**src/rtl/pipelined_adder_pkg.sv**
```systemverilog
`default_nettype none
// ---------------------------------------------------------------------------
// pipelined_adder_pkg -- default geometry and add/sub mode encoding. Rev 1.0
// ---------------------------------------------------------------------------
package pipelined_adder_pkg;

  localparam int   DEFAULT_WIDTH  = 8;
  localparam int   DEFAULT_STAGES = 4;

  localparam logic MODE_ADD = 1'b0;
  localparam logic MODE_SUB = 1'b1;

endpackage
`default_nettype wire

```
**src/rtl/adder_segment.sv**
```systemverilog
`default_nettype none
// ---------------------------------------------------------------------------
// adder_segment -- SEG-bit combinational ripple-carry slice of FullAdder cells. Rev 1.0
// ---------------------------------------------------------------------------
module adder_segment #(
  parameter int SEG = 2
) (
  input  logic [SEG-1:0] a_i,
  input  logic [SEG-1:0] b_i,
  input  logic           cin_i,
  output logic [SEG-1:0] sum_o,
  output logic           cout_o,
  output logic           cmsb_o
);

  logic [SEG:0] carry;

  assign carry[0] = cin_i;

  for (genvar i = 0; i < SEG; i++) begin : g_bit
    FullAdder u_fa (
      .a_i    (a_i[i]),
      .b_i    (b_i[i]),
      .cin_i  (carry[i]),
      .sum_o  (sum_o[i]),
      .cout_o (carry[i+1])
    );
  end

  // Carry into the top bit feeds the signed-overflow detect of the last slice.
  assign cout_o = carry[SEG];
  assign cmsb_o = carry[SEG-1];

endmodule
`default_nettype wire

```
**src/rtl/full_adder.sv**
```systemverilog
`default_nettype none
// ---------------------------------------------------------------------------
// FullAdder -- single-bit full adder cell. Rev 1.0
// ---------------------------------------------------------------------------
module FullAdder (
  input  logic a_i,
  input  logic b_i,
  input  logic cin_i,
  output logic sum_o,
  output logic cout_o
);

  assign sum_o  = a_i ^ b_i ^ cin_i;
  assign cout_o = (a_i & b_i) | (cin_i & (a_i ^ b_i));

endmodule
`default_nettype wire

```
**src/rtl/pipelined_adder.sv**
```systemverilog
`default_nettype none
// ---------------------------------------------------------------------------
// pipelined_adder -- STAGES-deep carry-segmented add/sub with valid/ready flow control. Rev 1.0
// ---------------------------------------------------------------------------
module pipelined_adder
  import pipelined_adder_pkg::*;
#(
  parameter int WIDTH  = DEFAULT_WIDTH,
  parameter int STAGES = DEFAULT_STAGES
) (
  input  logic             clk,
  input  logic             reset,
  input  logic             in_valid,
  output logic             in_ready,
  input  logic [WIDTH-1:0] a,
  input  logic [WIDTH-1:0] b,
  input  logic             cin,
  input  logic             sub,
  output logic             out_valid,
  input  logic             out_ready,
  output logic [WIDTH-1:0] sum,
  output logic             cout,
  output logic             overflow
);

  localparam int SEG = WIDTH / STAGES;

  // Operands are kept right-aligned: each stage consumes the low SEG bits and
  // shifts the remainder down; finished sum bits are shifted in from the top.
  logic [WIDTH-1:0]  a_q   [STAGES];
  logic [WIDTH-1:0]  b_q   [STAGES];
  logic [WIDTH-1:0]  sum_q [STAGES];
  logic [WIDTH-1:0]  a_d   [STAGES];
  logic [WIDTH-1:0]  b_d   [STAGES];
  logic [WIDTH-1:0]  sum_d [STAGES];
  logic [STAGES-1:0] valid_q, valid_d;
  logic [STAGES-1:0] carry_q, carry_d;
  logic [STAGES-1:0] ovf_q, ovf_d;
  logic [STAGES-1:0] adv;

  always_comb begin
    adv             = '0;
    adv[STAGES-1]   = !valid_q[STAGES-1] || out_ready;
    for (int k = STAGES - 2; k >= 0; k--) begin
      adv[k] = !valid_q[k] || adv[k+1];
    end
  end

  for (genvar k = 0; k < STAGES; k++) begin : g_stage
    logic [WIDTH-1:0] op_a, op_b, acc;
    logic             c_in, v_in;
    logic [SEG-1:0]   seg_sum;
    logic             seg_cout, seg_cmsb;

    if (k == 0) begin : g_head
      assign op_a = a;
      assign op_b = (sub == MODE_SUB) ? ~b : b;
      assign c_in = (sub == MODE_SUB) ? 1'b1 : cin;
      assign acc  = '0;
      assign v_in = in_valid;
    end else begin : g_body
      assign op_a = a_q[k-1];
      assign op_b = b_q[k-1];
      assign c_in = carry_q[k-1];
      assign acc  = sum_q[k-1];
      assign v_in = valid_q[k-1];
    end

    adder_segment #(.SEG(SEG)) u_seg (
      .a_i    (op_a[SEG-1:0]),
      .b_i    (op_b[SEG-1:0]),
      .cin_i  (c_in),
      .sum_o  (seg_sum),
      .cout_o (seg_cout),
      .cmsb_o (seg_cmsb)
    );

    assign a_d[k]     = op_a >> SEG;
    assign b_d[k]     = op_b >> SEG;
    assign sum_d[k]   = (acc >> SEG) | (WIDTH'(seg_sum) << (WIDTH - SEG));
    assign carry_d[k] = seg_cout;
    assign ovf_d[k]   = seg_cout ^ seg_cmsb;
    assign valid_d[k] = v_in;
  end

  always_ff @(posedge clk) begin
    if (reset) begin
      valid_q <= '0;
      carry_q <= '0;
      ovf_q   <= '0;
      for (int k = 0; k < STAGES; k++) begin
        a_q[k]   <= '0;
        b_q[k]   <= '0;
        sum_q[k] <= '0;
      end
    end else begin
      for (int k = 0; k < STAGES; k++) begin
        if (adv[k]) begin
          valid_q[k] <= valid_d[k];
          // Payload only moves with a real beat, so a held output stays stable.
          if (valid_d[k]) begin
            a_q[k]     <= a_d[k];
            b_q[k]     <= b_d[k];
            sum_q[k]   <= sum_d[k];
            carry_q[k] <= carry_d[k];
            ovf_q[k]   <= ovf_d[k];
          end
        end
      end
    end
  end

  assign in_ready  = adv[0] && !reset;
  assign out_valid = valid_q[STAGES-1];
  assign sum       = sum_q[STAGES-1];
  assign cout      = carry_q[STAGES-1];
  assign overflow  = ovf_q[STAGES-1];

endmodule
`default_nettype wire

```
**config.mk**
```make
export PLATFORM = ihp-sg13g2
export DESIGN_NAME = pipelined_adder
export DESIGN_NICKNAME = d
export VERILOG_FILES = /design/src/rtl/pipelined_adder_pkg.sv /design/src/rtl/adder_segment.sv /design/src/rtl/full_adder.sv /design/src/rtl/pipelined_adder.sv
export SDC_FILE = /design/constraint.sdc
export NUM_CORES = 1
export LEC_CHECK = 0
export ABC_AREA = 1
export BUFFER_PORTS_ARGS = -buffer_cell sg13g2_buf_2
export CORE_UTILIZATION = 25
export CTS_CLUSTER_SIZE = 8
export DETAILED_ROUTE_END_ITERATION = 12
export SETUP_SLACK_MARGIN = 0.3
export SLEW_MARGIN = 20
export SYNTH_ARGS = -nofsm -noshare
export SYNTH_HDL_FRONTEND = slang
export SYNTH_SLANG_ARGS = --single-unit
```
**constraint.sdc**
```tcl
create_clock -name clk -period 2.5 [get_ports clk]
set_input_delay 0.375 -clock clk [delete_from_list [all_inputs] [get_ports clk]]
set_output_delay 0.375 -clock clk [all_outputs]
set_load 0.005 [all_outputs]
```
==> results.toml <==
[worst_setup_path]
critPathKind = "primary input to output pin"
slowest_stage = "nor2_2"
start_kind = "primary input"
max_stage_delay_ns = 0.15
worstRegToRegCells = 7
path_max_fanout = 5
crit_required_ns = 2.12
crit_chain = "buf_2 -> inv_4 -> nand3_1 -> nor2_2 -> a21oi_1 -> buf_2"
crit_arrival_ns = 0.92
setup.worst_path.end_class = "output pin"
crit_top_cell = "buf_2"

[synthesis]
syn-instance-count = 289
yosys_warnings = 1
synthFlopType = "dfrbpq_1"
yosys-top-cells-count = "69 x nand2_1, 54 x inv_1, 53 x dfrbpq_1"
synth_comb_area_leader = "simple AND/OR/NAND/NOR gates"
synth.top_cell.area_share = 0.569
synth-simple-area-share = 0.168
synthTopCellsByArea = "dfrbpq_1 57%, nand2_1 11%, o21ai_1 9.9%, inv_1 6.4%, xor2_1 3.5%"
synth-seq-cells = 53
ys_seq_area_frac = 0.569
yosys.area.top_type = "dfrbpq_1"
synth_mux_area_frac = 0
synth_compound_area_frac = 0.114
syn_avg_cell_area_um2 = 15.8
syn-cell-area_um2 = 4570
yosysMostFrequentCell = "nand2_1"
ys_types = 23
synth_xor_area_frac = 0.0604

[global_routing]
track_usage = 0.0330
overflow = 0
antenna_found_initial = 0
grt_pass1_vias = 2031
grt_max_degree = 9
grt_pass1_wl_mm = 11.0

[cells_and_area]
antennaDiodeCount = 0
fin_nets = 411
final_layout_size_suffix_gt1_frac = 0.133
syn_to_final_growth_pct = 17.6

[floorplanning]
core_area_um2 = 17800
tap_cells = 0
start_util = 0.257
die-area_um2 = 28900
rows = 35
io_pins = 34
die_height_um = 170
die_w_um = 170

[place]
gp_congestion = 0.499
io_buffers = 33
dp_hpwl_mm = 5.30
place_worst_setup_slack_ns = 1.07

[cts]
post_cts.repair.setup_buffers = 0
cts_root_buf = "buf_4"
htree_levels = 3
cts_resized = 0
clk_latency_ns = 0.23
clk_pin_slew_worst_paths_ns = 0.05
clock_path_buffers = 2
cts_buffers = 9
cts.sinks = 53
cts_tree = "done"
holdBufCountCts = 0

[power]
max-vdd-ir-drop_v = 0.00577
power_mw = 1.59
power_leakage_nw = 787
powerDensity_nw_per_um2 = 296

[detailed_routing]
route.detailed.drc = 0
dr.pass1.iters = 4
dr_wl_metal3_mm = 3.08
drtAntennaViolNets = 0
vias = 1829
viasPerCell = 4.69
wirelength_mm = 6.56
wl_metal4_um = 8
top_layer = "Metal4"
drtIter0Drc = 51
drt-metal2-wl_mm = 3.47
routedWlPerCell_um = 16.8

[timing]
clock_skew_ns = 0.00421
drv_fanout = 0
worst_slack_ns = 1.21
hold_violations = 0
slew_viol_final = 0
slew_headroom = 0.863
tightest_slew_ns = 0.344
rsz0062_at_grt = "false"
fin_crit_ns = 1.29
min_period_over_period = 0.517
final-setup-viol-count = 0
setup_tns_ns = 0
fmax_mhz = 774

[min_path]
min_path_cells = 2
hp-class = "flop to flop"

[run]
drv_cap = 0

[outcome]
status = "complete, no violations"
## cells in the final DEF (no fill, tap or decap)
cell type / Yosys / routed
inv_4: 1 / 1
a21oi_1: 6 / 6
nor3_1: 2 / 2
nor2_1: 8 / 8
buf_1: 1 / 10
and2_1: 1 / 1
xnor2_1: 8 / 8
nand2_2: 4 / 4
buf_4: 2 / 9
or2_1: 1 / 1
nor4_1: 1 / 1
nand2b_1: 2 / 2
o21ai_1: 50 / 50
a21o_1: 1 / 1
dfrbpq_1: 53 / 53
inv_1: 54 / 57
nand3_1: 5 / 5
nor2_2: 5 / 5
buf_2: 1 / 33
nand2_1: 69 / 69
tiehi: 1 / 53
xor2_1: 11 / 11
## metrics by stage
stage | std cells | utilization | hold WS (ns) | cell area [µm²]
after CTS | 390 | 0.302 | 0.287 | 5370
after global placement | 378 | 0.294 | 0.274 | 5220
after detailed placement | 378 | 0.294 | 0.279 | 5220
after floorplan | 341 | - | 0.267 | 4940
final | 390 | 0.302 | 0.290 | 5370
after global routing | 390 | 0.302 | 0.287 | 5370
## state kept, by name, indices dropped and copies added, names as in the netlist
register and cells:
ovf_q 1, a_q 12, sum_q 20, valid_q 4
carry_q 4, b_q 12
## cells by family after synthesis
family,Yosys count
xor gates and xnor gates,19
buffers and inverters,61
other,1
DFF,53
AOI/OAI and AO/OA,57
and+or+nand+nor,98
## cell type report
type                    instances  area, µm²
flip-flops and latches         53       2600
fillers                      1219      12400
multi-input cells             174       1560
repair buffers                 43        372
clock buffers                   9        131
inverters                      55        305
tie cells                      53        385
clock inverters                 3       16.3
## worst paths after layout
check	start	end	slack, ns
setup / recovery	out_ready	in_ready	1.21
hold / removal	a_q[0][4]	a_q[0][8]	0.29
setup reg to reg	valid_q[3]	a_q[0][5]	1.32
hold reg to reg	a_q[0][4]	a_q[0][8]	0.29
## worst max-delay path, delay by kind of cell
family | cells | cell delay, ns
AO/OA/AOI/OAI | 1 | 0.09
buffers and inverters | 3 | 0.18
AND/OR/NAND/NOR | 2 | 0.28
## routing by layer
| layer | track usage | vias to the layer above |
|---|---|---|
| Metal3 | 0.0569 | 2 |
| Metal5 | 0 | - |
| Metal2 | 0.0769 | 746 |
| Metal4 | 0 | 0 |
| Metal1 | - | 1081 |
## power breakdown
part           internal, mW  total (mW)  switching [mW]
logic                0.0353      0.0897          0.0543
clock network         0.136       0.311           0.174
registers              1.18        1.19          0.0103
total                  1.35        1.59           0.238
Note: power is estimated with default switching activity, not from simulation.
